$ cat config.mk
export PLATFORM = asap7
export DESIGN_NAME = skid_buffer_n
export DESIGN_NICKNAME = d
export VERILOG_FILES = /design/src/rtl/skid_buffer_n.sv
export SDC_FILE = /design/constraint.sdc
export NUM_CORES = 1
export LEC_CHECK = 0
export BUFFER_PORTS_ARGS = -buffer_cell BUFx4_ASAP7_75t_R
export CORE_AREA = 1 1 6.5 6.7
export CORNER = BC
export DETAILED_ROUTE_END_ITERATION = 7
export DIE_AREA = 0 0 7.5 7.7
export PLACE_DENSITY = 0.77
export SETUP_SLACK_MARGIN = 20.0
export SLEW_MARGIN = 20
export SYNTH_ARGS = -nofsm -noshare
export SYNTH_HDL_FRONTEND = slang
export SYNTH_SLANG_ARGS = --single-unit
$ cat constraint.sdc
# times in ps, capacitances in fF
create_clock -name clk -period 190 [get_ports clk]
set_input_delay 0 -clock clk [delete_from_list [all_inputs] [get_ports clk]]
set_output_delay 0 -clock clk [all_outputs]
set_load 10 [all_outputs]
$ cat src/rtl/skid_buffer_n.sv
// Valid/ready skid buffer: DEPTH-entry circular store, zero-latency bypass when empty.
// Define SKID_BUFFER_N_REG_OUT_EN to remove the bypass and register every beat.
module skid_buffer_n #(
  parameter int DATA_W  = 8,
  parameter int DEPTH   = 2,
  parameter int LEVEL_W = $clog2(DEPTH + 1)
) (
  input  logic               clk,
  input  logic               rst_n,
  input  logic [DATA_W-1:0]  up_data,
  input  logic               up_valid,
  output logic               up_ready,
  output logic [DATA_W-1:0]  down_data,
  output logic               down_valid,
  input  logic               down_ready,
  output logic [LEVEL_W-1:0] level
);

  localparam int PTR_W = (DEPTH > 1) ? $clog2(DEPTH) : 1;
  localparam logic [LEVEL_W-1:0] FULL_LVL = LEVEL_W'(DEPTH);
  localparam logic [PTR_W-1:0]   LAST_PTR = PTR_W'(DEPTH - 1);

  logic [DATA_W-1:0]  mem [DEPTH];
  logic [PTR_W-1:0]   rd_ptr;
  logic [PTR_W-1:0]   wr_ptr;
  logic [LEVEL_W-1:0] level_q;

  logic empty;
  logic up_fire;
  logic down_fire;
  logic bypass;
  logic enq;
  logic deq;

  // Handshake: a beat transfers on a side exactly when valid && ready are both
  // high at the rising clock edge. up_ready depends on level_q only, so no
  // combinational path exists from down_ready or up_valid back to up_ready.
  assign empty     = (level_q == '0);
  assign up_ready  = (level_q != FULL_LVL);
  assign up_fire   = up_valid && up_ready;
  assign down_fire = down_valid && down_ready;
  assign level     = level_q;

`ifdef SKID_BUFFER_N_REG_OUT_EN
  assign down_valid = !empty;
  assign down_data  = mem[rd_ptr];
  assign bypass     = 1'b0;
`else
  // Stored beats take priority over the live input so ordering is preserved.
  assign down_valid = !empty || up_valid;
  assign down_data  = empty ? up_data : mem[rd_ptr];
  assign bypass     = up_fire && empty && down_ready;
`endif

  assign enq = up_fire && !bypass;
  assign deq = down_fire && !empty;

  always_ff @(posedge clk) begin
    if (enq) begin
      mem[wr_ptr] <= up_data;
    end
  end

  always_ff @(posedge clk or negedge rst_n) begin
    if (!rst_n) begin
      rd_ptr  <= '0;
      wr_ptr  <= '0;
      level_q <= '0;
    end else begin
      if (enq) begin
        wr_ptr <= (wr_ptr == LAST_PTR) ? '0 : wr_ptr + 1'b1;
      end
      if (deq) begin
        rd_ptr <= (rd_ptr == LAST_PTR) ? '0 : rd_ptr + 1'b1;
      end
      case ({enq, deq})
        2'b10:   level_q <= level_q + 1'b1;
        2'b01:   level_q <= level_q - 1'b1;
        default: level_q <= level_q;
      endcase
    end
  end

endmodule
==> summary.json, run 1 <==
{
  "cts.root.buffer_cell": {"value": "BUFx2"},
  "largest_net_degree_at_the_start_of_global_routing": {"value": 12},
  "finalClockSkew": {"value": 2.28, "unit": "ps"},
  "power.density_cell_area": {"value": 65700, "unit": "mW/mm^2"},
  "post-dp-hpwl": {"value": 214, "unit": "um"},
  "seq_area_frac_synth": {"value": 40.2, "unit": "%"},
  "grt_pass1_vias": {"value": 1236},
  "routed_wire_length_per_instance": {"value": 1.53, "unit": "um"},
  "floorplan.die.width": {"value": 7.50, "unit": "um"},
  "tritoncts.num_buffers": {"value": 3},
  "numClockSinks": {"value": 20},
  "synthCells": {"value": 125},
  "syn2layout_area_growth": {"value": 38.6, "unit": "%"},
  "hold_class": {"value": "in -> async"},
  "gpl.final_weighted_congestion": {"value": 0.480},
  "finish.net_count": {"value": 188},
  "fp.dieH": {"value": 7.70, "unit": "um"},
  "grt_use_total": {"value": 7.08, "unit": "%"},
  "dpl-instance-area": {"value": 18.5, "unit": "um^2"},
  "antenna_diode_instance_count": {"value": 0},
  "avgSynthCellArea": {"value": 0.123, "unit": "um^2"},
  "cts_tree": {"value": "built"},
  "placement_rows": {"value": 20},
  "netlist_area": {"value": 15.4, "unit": "um^2"},
  "timing.critical_path.arrival": {"value": 177, "unit": "ps"},
  "fin_setup_tns": {"value": 0, "unit": "ps"},
  "core_util_final": {"value": 72.4, "unit": "%"},
  "gr-total-overflow": {"value": 0},
  "worst_hold_slack": {"value": 6.80, "unit": "ps"},
  "final-hold-violation-count": {"value": 0},
  "drtPass1Iterations": {"value": 3},
  "synth.ff_latch_count": {"value": 20},
  "placement.io_buffers": {"value": 23},
  "rsz0062_at_grt": {"value": "yes"},
  "clk_pin_slew": {"value": 25, "unit": "ps"},
  "drc": {"value": 0},
  "floorplan.initialDensity": {"value": 52.2, "unit": "%"},
  "global_route_wire_length_before_repair": {"value": 532, "unit": "um"},
  "syn_warnings": {"value": 1},
  "h_tree_levels": {"value": 1},
  "critPathMaxFanout": {"value": 4},
  "wp_data_required": {"value": 190, "unit": "ps"},
  "max_cap_viol_count": {"value": 0},
  "cts-root-to-sink-buffers": {"value": 2},
  "final_max_slew_viol_count": {"value": 0},
  "worst-setup-path-type": {"value": "reg -> out"},
  "num_io_pins": {"value": 24},
  "ys_top_cells_by_area": {"value": "DFFHQNx1, OA21x2, DFFASRHQNx1, OR3x1, NAND2x1"},
  "post_drt_via_cell_ratio": {"value": 5.93},
  "crit_path_end_kind": {"value": "primary output"},
  "vias": {"value": 1274},
  "min_period": {"value": 177, "unit": "ps"},
  "total_leakage_power": {"value": 12.9, "unit": "nW"},
  "slew-limit-headroom": {"value": 81.4, "unit": "%"},
  "setup-violations-final": {"value": 0},
  "synth_top_area_share": {"value": 30.3, "unit": "%"},
  "worst-slew-pin-transition": {"value": 59.4, "unit": "ps"},
  "timing.critical_path.from_type": {"value": "register"},
  "final.period_utilization": {"value": 93.2, "unit": "%"},
  "drt_iter0_markers": {"value": 17},
  "synth.lib_cells_used.distinct": {"value": 22},
  "synth_area_leader_cell": {"value": "DFFHQNx1"},
  "total_power": {"value": 0.00140, "unit": "W"},
  "ant_nets": {"value": 0},
  "peakVddDrop": {"value": 0.0297, "unit": "V"},
  "core_region_area": {"value": 29.5, "unit": "um^2"},
  "run_status": {"value": "finished, final reports clean"},
  "worst_skew_pair.late_latency": {"value": 34, "unit": "ps"},
  "achievable_freq": {"value": 5650, "unit": "MHz"},
  "finalWirelength": {"value": 329, "unit": "um"},
  "die_area": {"value": 57.8, "unit": "um^2"},
  "stdcell_area": {"value": 21.3, "unit": "um^2"},
  "fraction_of_final_layout_cells_with_drive_strength_greater_than_1": {"value": 50.3, "unit": "%"}
}
[routing by layer]
metal	up-vias	wire length [um]	global-route usage, %
M1	509	-	-
M2	676	122	15.7
M3	70	169	14.7
M4	19	25	1.48
M5	0	12	2.37
M6	0	0	0
M7	-	0	0
[flip-flops by register name (all words and copies together), names as in the netlist]
register	flops
wr_ptr	1
mem	16
rd_ptr	1
level	2
[cells by family (layout without fill, tap and decap cells)]
family / Yosys count / in the layout / share of synthesized area [%]
xor gates and xnor gates: 1 / 1 / 1.04
AOI/OAI and AO/OA: 37 / 37 / 24.5
DFF: 20 / 20 / 40.2
other: 1 / 4 / 0.284
and+or+nand+nor: 40 / 40 / 23.1
buffers and inverters: 26 / 73 / 10.9
[cells in the final DEF, fill, tap and decap left out]
master / Yosys / routed
INVx1: 18 / 18
AND3x1: 2 / 2
BUFx2: 1 / 20
AO32x1: 1 / 1
DFFHQNx1: 16 / 16
NOR2x1: 2 / 1
INVx4: 1 / 1
DFFASRHQNx1: 4 / 4
XNOR2x2: 1 / 1
NAND2x1: 15 / 14
BUFx3: 3 / 7
OR2x2: 1 / 1
BUFx4: 0 / 15
OR3x1: 17 / 17
BUFx6f: 1 / 11
AND2x2: 2 / 1
OA21x2: 18 / 18
NOR2x2: 1 / 2
INVx2: 1 / 1
AO21x1: 10 / 10
AND2x4: 0 / 1
TIEHIx1: 1 / 4
NAND2x2: 0 / 1
OA211x2: 8 / 8
[cell type report]
class	instances	area, um^2
well taps	40	1.17
multi-input cells	78	7.65
tie cells	4	0.175
flip-flops and latches	20	6.18
inverters	20	0.933
fillers	162	8.14
repair buffers	49	4.91
clock buffers	4	0.292
[Yosys cell counts]
library cell and instances:
AO32x1 1, OA21x2 18, OR2x2 1, DFFHQNx1 16, INVx1 18, NAND2x1 15
AND3x1 2, DFFASRHQNx1 4, INVx4 1, AO21x1 10, NOR2x1 2, XNOR2x2 1
OR3x1 17, OA211x2 8, INVx2 1, BUFx12f 1, BUFx2 1, BUFx6f 1
NOR2x2 1, BUFx3 3, TIEHIx1 1, AND2x2 2
[worst max-delay path, cell delays in order, from the launching register on]
cell and delay, ps:
DFFASRHQNx1 52, BUFx3 21, NAND2x1 7, OA211x2 25, AO21x1 19, BUFx6f 17
[final timing paths]
kind	from	end	slack (ps)	cells past startpoint
min in group clk	up_data[1]	mem[0][1]	10	4
hold reg to reg	mem[1][3]	mem[1][3]	47	2
hold / removal	rst_n	rd_ptr	7	5
setup reg to reg	level[1]	mem[0][3]	22	6
max in group asynchronous	rst_n	wr_ptr	170	5
setup / recovery	rd_ptr	down_data[0]	13	5
[power by group]
| group | leakage [nW] | internal (W) | total [W] | switching [W] |
|---|---|---|---|---|
| Clock | 0.174 | 0.0000282 | 0.0000772 | 0.0000490 |
| Combinational | 9.91 | 0.000456 | 0.000973 | 0.000517 |
| Sequential | 2.78 | 0.000301 | 0.000350 | 0.0000490 |
| Total | 12.9 | 0.000786 | 0.00140 | 0.000615 |
[through the flow]
step	setup slack, ps	instances
after CTS	14.8	211
after global routing	8.88	215
after global placement	27.4	187
final	12.9	215
after floorplan	21.0	128
after detailed placement	25.2	187
[repair_timing]
item                                    CTS  global route
gates cloned                              2             0
setup buffers                             3             4
resized for setup                        22             3
pin swaps                                 7             6
endpoints found under the setup margin    8            23
hold buffers                             15             0
hold endpoints to repair                 23             0
Note: power is estimated with default switching activity, not from simulation.
==> run 2, diff against run 1 <==
SETUP_SLACK_MARGIN = 50.0   (was 20.0)
==> run 2 against run 1 <==
Effect of this change: maximum frequency is 0.63% higher; clock power grew 10%; flip-flop and latch count unchanged; critical path depth unchanged; wire length is 12% higher; final area is 5.3% higher; critical endpoint is now down_data[6]; largest cell class unchanged.
==> summary.json, run 2 (same netlist as run 1, synthesis figures left out) <==
{
  "placement.io_buffers": {"value": 23},
  "multi_input_area": {"value": 8.08, "unit": "um^2"},
  "tritoncts.num_buffers": {"value": 3},
  "dp_cell_count": {"value": 187},
  "grt_use_total": {"value": 7.94, "unit": "%"},
  "worst-setup-path-type": {"value": "reg -> out"},
  "hold_path_end": {"value": "level[1]"},
  "fp.dieH": {"value": 7.70, "unit": "um"},
  "floorplan.initialDensity": {"value": 52.2, "unit": "%"},
  "hold_depth": {"value": 4},
  "min_period": {"value": 176, "unit": "ps"},
  "rsz0062_at_grt": {"value": "yes"},
  "layout.cells.non_filler": {"value": 217},
  "final_max_slew_viol_count": {"value": 0},
  "num_io_pins": {"value": 24},
  "worst_path_max_delay_cell": {"value": "DFFASRHQNx1"},
  "groute.layer.m4.usage": {"value": 1.91, "unit": "%"},
  "wp_data_required": {"value": 190, "unit": "ps"},
  "worst_r2r_endpoint": {"value": "mem[0][2]"},
  "worst_hold_slack": {"value": 4.74, "unit": "ps"},
  "ant_nets": {"value": 0},
  "crit_path_end_kind": {"value": "primary output"},
  "power.density_cell_area": {"value": 66600, "unit": "mW/mm^2"},
  "vias": {"value": 1297},
  "h_tree_levels": {"value": 1},
  "total_leakage_power": {"value": 14.3, "unit": "nW"},
  "total_power": {"value": 0.00149, "unit": "W"},
  "final-hold-violation-count": {"value": 0},
  "final.fill_count": {"value": 151},
  "achievable_freq": {"value": 5680, "unit": "MHz"},
  "final.period_utilization": {"value": 92.6, "unit": "%"},
  "worst_skew_pair.late_latency": {"value": 34, "unit": "ps"},
  "worst_setup_path_startpoint": {"value": "rd_ptr"},
  "max_cap_viol_count": {"value": 0},
  "launching_point_of_the_worst_reg2reg_path": {"value": "level[1]"},
  "drt_iter0_markers": {"value": 34},
  "cts.root.buffer_cell": {"value": "BUFx2"},
  "critical_path.cell_chain": {"value": "BUFx3 > NAND2x1 > OA211x2 > AO21x1 > BUFx6f"},
  "max_reg_flops": {"value": 16},
  "fin_setup_tns": {"value": 0, "unit": "ps"},
  "worst-slew-pin-transition": {"value": 64.0, "unit": "ps"},
  "timing.critical_path.from_type": {"value": "register"},
  "finalClockSkew": {"value": 2.30, "unit": "ps"},
  "finalWirelength": {"value": 368, "unit": "um"},
  "cts_tree": {"value": "built"},
  "timing.critical_path.arrival": {"value": 176, "unit": "ps"},
  "ff2ff_setup_slack": {"value": 24, "unit": "ps"},
  "core_region_area": {"value": 29.5, "unit": "um^2"},
  "grt.busiest_layer": {"value": "M2"},
  "sequential_cell_area": {"value": 6.18, "unit": "um^2"},
  "run_status": {"value": "finished, final reports clean"},
  "die_area": {"value": 57.8, "unit": "um^2"},
  "syn2layout_area_growth": {"value": 45.9, "unit": "%"},
  "grt_pass1_vias": {"value": 1273},
  "largest_register": {"value": "mem"},
  "antenna_diode_instance_count": {"value": 0},
  "numClockSinks": {"value": 20},
  "cts-root-to-sink-buffers": {"value": 2},
  "setup-violations-final": {"value": 0},
  "critical-path-max-stage-delay": {"value": 53, "unit": "ps"},
  "gpl.final_weighted_congestion": {"value": 0.474},
  "r2r_cells": {"value": 6},
  "routed_wire_length_per_instance": {"value": 1.70, "unit": "um"},
  "finish.net_count": {"value": 190},
  "floorplan.die.width": {"value": 7.50, "unit": "um"},
  "post-dp-hpwl": {"value": 213, "unit": "um"},
  "grt_use_m3": {"value": 16.3, "unit": "%"},
  "gr-total-overflow": {"value": 0},
  "layout_commonest_cell": {"value": "OA21x2"},
  "drc": {"value": 0},
  "groute.layer.m2.usage": {"value": 17.5, "unit": "%"},
  "hold_class": {"value": "in -> reg"},
  "worst_hold_startpoint": {"value": "down_ready"},
  "fraction_of_final_layout_cells_with_drive_strength_greater_than_1": {"value": 53.1, "unit": "%"},
  "global_route_wire_length_before_repair": {"value": 589, "unit": "um"},
  "largest_net_degree_at_the_start_of_global_routing": {"value": 12},
  "peakVddDrop": {"value": 0.0398, "unit": "V"},
  "critPathMaxFanout": {"value": 4},
  "drtPass1Iterations": {"value": 3},
  "slew-limit-headroom": {"value": 80.0, "unit": "%"},
  "layout_common_cells": {"value": "OA21x2, INVx1, OR3x1, BUFx2"},
  "clk_pin_slew": {"value": 26, "unit": "ps"},
  "placement_rows": {"value": 20},
  "post_drt_via_cell_ratio": {"value": 5.98}
}
run 2: cell types whose count changed in the layout (fill, tap and decap cells not counted), moves of 2 or more:
| cell | delta |
|---|---|
| BUFx4 | -4 |
| BUFx12f | +2 |
| NAND2x1 | -2 |
| BUFx6f | +5 |
| NAND2x2 | +2 |
| BUFx2 | -3 |
run 2: how the worst max path moves through the flow:
stage	end	slack, ps	depth (start not counted)
floorplan	mem[0][0]	21	6
global placement	down_data[0]	27	4
detailed placement	mem[0][4]	24	5
CTS	down_data[6]	13	5
global route	down_data[5]	9	5
finish	down_data[6]	14	5
run 2: layer usage:
layer	wire [um]	share of wire, %
M2	136	37
M3	179	49
M4	36	9.8
M5	16	4.3
M6	0	0
M7	0	0
run 2: critical path, delay by kind of cell, from the launching register on:
family	cells	cell delay [ps]
buffers and inverters	2	38
DFF	1	53
AOI/OAI and AO/OA	2	43
and+or+nand+nor	1	6
run 2: where the power goes:
part           leakage (nW)  internal [W]  switching [W]
registers              2.78      0.000301      0.0000508
logic                  11.3      0.000511       0.000545
clock network         0.217     0.0000342      0.0000508
total                  14.3      0.000847       0.000647
run 2: timing repair:
action                                  4_1_cts  5_1_grt
pin swaps                                    14        6
endpoints found under the setup margin       28       31
hold buffers                                 14        0
cloned                                        5        0
endpoints found under the hold margin        21        0
resized for setup                            39       10
setup buffers                                 7        0
run 2: layout make-up:
class,count,area share [%]
Sequential cell,20,27.6
Tap cell,40,5.20
Timing Repair Buffer,49,24.6
Clock buffer,4,1.49
Multi-Input combinational cell,80,36.0
Inverter,20,4.35
Tie cell,4,0.780
run 2: metrics by stage:
step,utilization [%],setup WS (ps),cell area (um^2)
2_1_floorplan,-,21.0,15.6
3_3_place_gp,62.8,27.0,18.5
3_5_place_dp,62.8,24.3,18.5
4_1_cts,74.8,13.1,22.0
5_1_grt,76.2,8.58,22.4
6_report,76.2,14.0,22.4
==> run 3, diff against run 2 <==
CORE_AREA = 1 1 6.7 6.9   (was 1 1 6.5 6.7)
DIE_AREA = 0 0 7.7 7.9   (was 0 0 7.5 7.7)
PLACE_DENSITY = 0.72   (was 0.77)
clock period = 180 ps   (was 190 ps; I/O delays follow)
==> run 3 against run 2 <==
Effect of this change: core utilization is 5.0 points lower; via count is 2.9% higher; combinational power is 8% higher; non-clock buffer count is 4 higher; register-to-register slack worse by 16 ps; flip-flop and latch count stayed put; clock power is 6.4% higher; critical path depth stayed put; first-iteration DRC count is 2.9% higher; sequential share of layout area is 0.54 points lower; count of clock-buffer cells in the layout stayed put; sequential power is 6.0% higher; critical endpoint is now down_data[0]; largest power group unchanged; highest routed layer unchanged.
==> summary.json, run 3 (same netlist as run 1, synthesis figures left out) <==
{
  "gpl.final_weighted_congestion": {"value": 0.502},
  "slew-limit-headroom": {"value": 81.7, "unit": "%"},
  "drt_iter0_markers": {"value": 35},
  "critical_path.top_delay_family": {"value": "flip-flops"},
  "cts_tree": {"value": "built"},
  "placement_rows": {"value": 21},
  "die_area": {"value": 60.8, "unit": "um^2"},
  "global_route_wire_length_before_repair": {"value": 556, "unit": "um"},
  "layout_common_cells": {"value": "OA21x2, BUFx6f, INVx1, OR3x1, BUFx2"},
  "worst_path_max_delay_cell": {"value": "DFFASRHQNx1"},
  "antenna_diode_instance_count": {"value": 0},
  "run_status": {"value": "finished, final reports clean"},
  "worst-setup-path-type": {"value": "reg -> out"},
  "finalClockSkew": {"value": 2.22, "unit": "ps"},
  "crit_path_end_kind": {"value": "primary output"},
  "fp.dieH": {"value": 7.90, "unit": "um"},
  "dpl-instance-area": {"value": 18.8, "unit": "um^2"},
  "tritoncts.num_buffers": {"value": 3},
  "worst-path-buf-inv": {"value": 2},
  "min_period": {"value": 176, "unit": "ps"},
  "largest_net_degree_at_the_start_of_global_routing": {"value": 12},
  "post_drt_via_cell_ratio": {"value": 5.99},
  "core_region_area": {"value": 32.1, "unit": "um^2"},
  "core_util_final": {"value": 71.2, "unit": "%"},
  "finish.net_count": {"value": 194},
  "critical-path-max-stage-delay": {"value": 52, "unit": "ps"},
  "worst-slew-pin-transition": {"value": 58.4, "unit": "ps"},
  "fin_setup_tns": {"value": 0, "unit": "ps"},
  "grt_use_total": {"value": 7.29, "unit": "%"},
  "numClockSinks": {"value": 20},
  "vias": {"value": 1335},
  "drc": {"value": 0},
  "critical_path.cell_chain": {"value": "BUFx3 > NAND2x1 > OA211x2 > AO21x2 > BUFx6f"},
  "peakVddDrop": {"value": 0.0383, "unit": "V"},
  "power.density_cell_area": {"value": 70300, "unit": "mW/mm^2"},
  "syn2layout_area_growth": {"value": 48.8, "unit": "%"},
  "finalWirelength": {"value": 362, "unit": "um"},
  "worst_hold_slack": {"value": 4.28, "unit": "ps"},
  "timing.critical_path.from_type": {"value": "register"},
  "final.period_utilization": {"value": 97.8, "unit": "%"},
  "floorplan.initialDensity": {"value": 47.8, "unit": "%"},
  "cts-root-to-sink-buffers": {"value": 2},
  "clk_pin_slew": {"value": 25, "unit": "ps"},
  "rsz0062_at_grt": {"value": "yes"},
  "drtPass1Iterations": {"value": 4},
  "worst_setup_slack_after_placement": {"value": 17.6, "unit": "ps"},
  "achievable_freq": {"value": 5680, "unit": "MHz"},
  "gr-total-overflow": {"value": 0},
  "total_leakage_power": {"value": 14.6, "unit": "nW"},
  "placement.io_buffers": {"value": 23},
  "timing.final.ws_setup": {"value": 3.89, "unit": "ps"},
  "wp_data_required": {"value": 180, "unit": "ps"},
  "final_max_slew_viol_count": {"value": 0},
  "critPathMaxFanout": {"value": 4},
  "floorplan.die.width": {"value": 7.70, "unit": "um"},
  "max_reg_flops": {"value": 16},
  "worst_skew_pair.late_latency": {"value": 35, "unit": "ps"},
  "max_cap_viol_count": {"value": 0},
  "hold_class": {"value": "in -> reg"},
  "num_io_pins": {"value": 24},
  "post-dp-hpwl": {"value": 213, "unit": "um"},
  "ant_nets": {"value": 0},
  "timing.critical_path.arrival": {"value": 176, "unit": "ps"},
  "grt_pass1_vias": {"value": 1311},
  "final.fill_count": {"value": 158},
  "fraction_of_final_layout_cells_with_drive_strength_greater_than_1": {"value": 58.0, "unit": "%"},
  "routed_wire_length_per_instance": {"value": 1.62, "unit": "um"},
  "largest_register": {"value": "mem"},
  "h_tree_levels": {"value": 1},
  "setup-violations-final": {"value": 0},
  "cts.root.buffer_cell": {"value": "BUFx2"},
  "final-hold-violation-count": {"value": 0},
  "stdcell_area": {"value": 22.9, "unit": "um^2"}
}
## run 3: what timing repair did
action	in CTS	in global routing
pin swaps	18	12
endpoints found under the setup margin	31	31
gates resized for setup	40	7
gates cloned	5	0
hold buffers	14	0
hold endpoints to repair	18	0
setup buffers	5	5
## run 3: cell type report
type | count | area, um^2 | area share (%)
tie | 4 | 0.175 | 0.764
sequential | 20 | 6.18 | 27.0
multi-input combinational | 80 | 8.18 | 35.7
timing repair buffer | 53 | 5.82 | 25.4
clock buffer | 4 | 0.335 | 1.46
inverter | 20 | 0.977 | 4.27
tap | 42 | 1.22 | 5.35
## run 3: metal layers
layer	share of wire [%]	track usage, %	wire, um
M2	33	14.3	118
M3	51	15.5	184
M4	12	2.80	42
M5	4.7	2.89	17
M6	0	0	0
M7	0	0	0
## run 3: worst reg2reg max path, stage by stage, from the launching register on
cell	delay (ps)
DFFASRHQNx1	52
BUFx3	23
INVx4	9
OA21x2	27
BUFx6f	18
NOR2x2	15
OA21x2	21
## run 3: report_power, final
| group | switching [W] | leakage [nW] | internal [W] |
|---|---|---|---|
| Clock | 0.0000544 | 0.217 | 0.0000360 |
| Combinational | 0.000575 | 11.6 | 0.000569 |
| Sequential | 0.0000552 | 2.78 | 0.000318 |
## run 3: worst paths after layout
kind	start	to	slack, ps	cells after the start
max	rd_ptr	down_data[0]	4	5
min	down_ready	level[1]	4	4
max reg2reg	level[1]	mem[0][2]	8	6
min reg2reg	mem[1][3]	mem[1][3]	47	2
max in group asynchronous	rst_n	level[0]	161	5
min in group asynchronous	rst_n	wr_ptr	6	5
## run 3: through the flow
step	total power, W	std cells
after floorplan	0.00113	128
after global placement	0.00127	190
after detailed placement	0.00127	190
after CTS	0.00156	218
after global routing	0.00165	223
final	0.00161	223
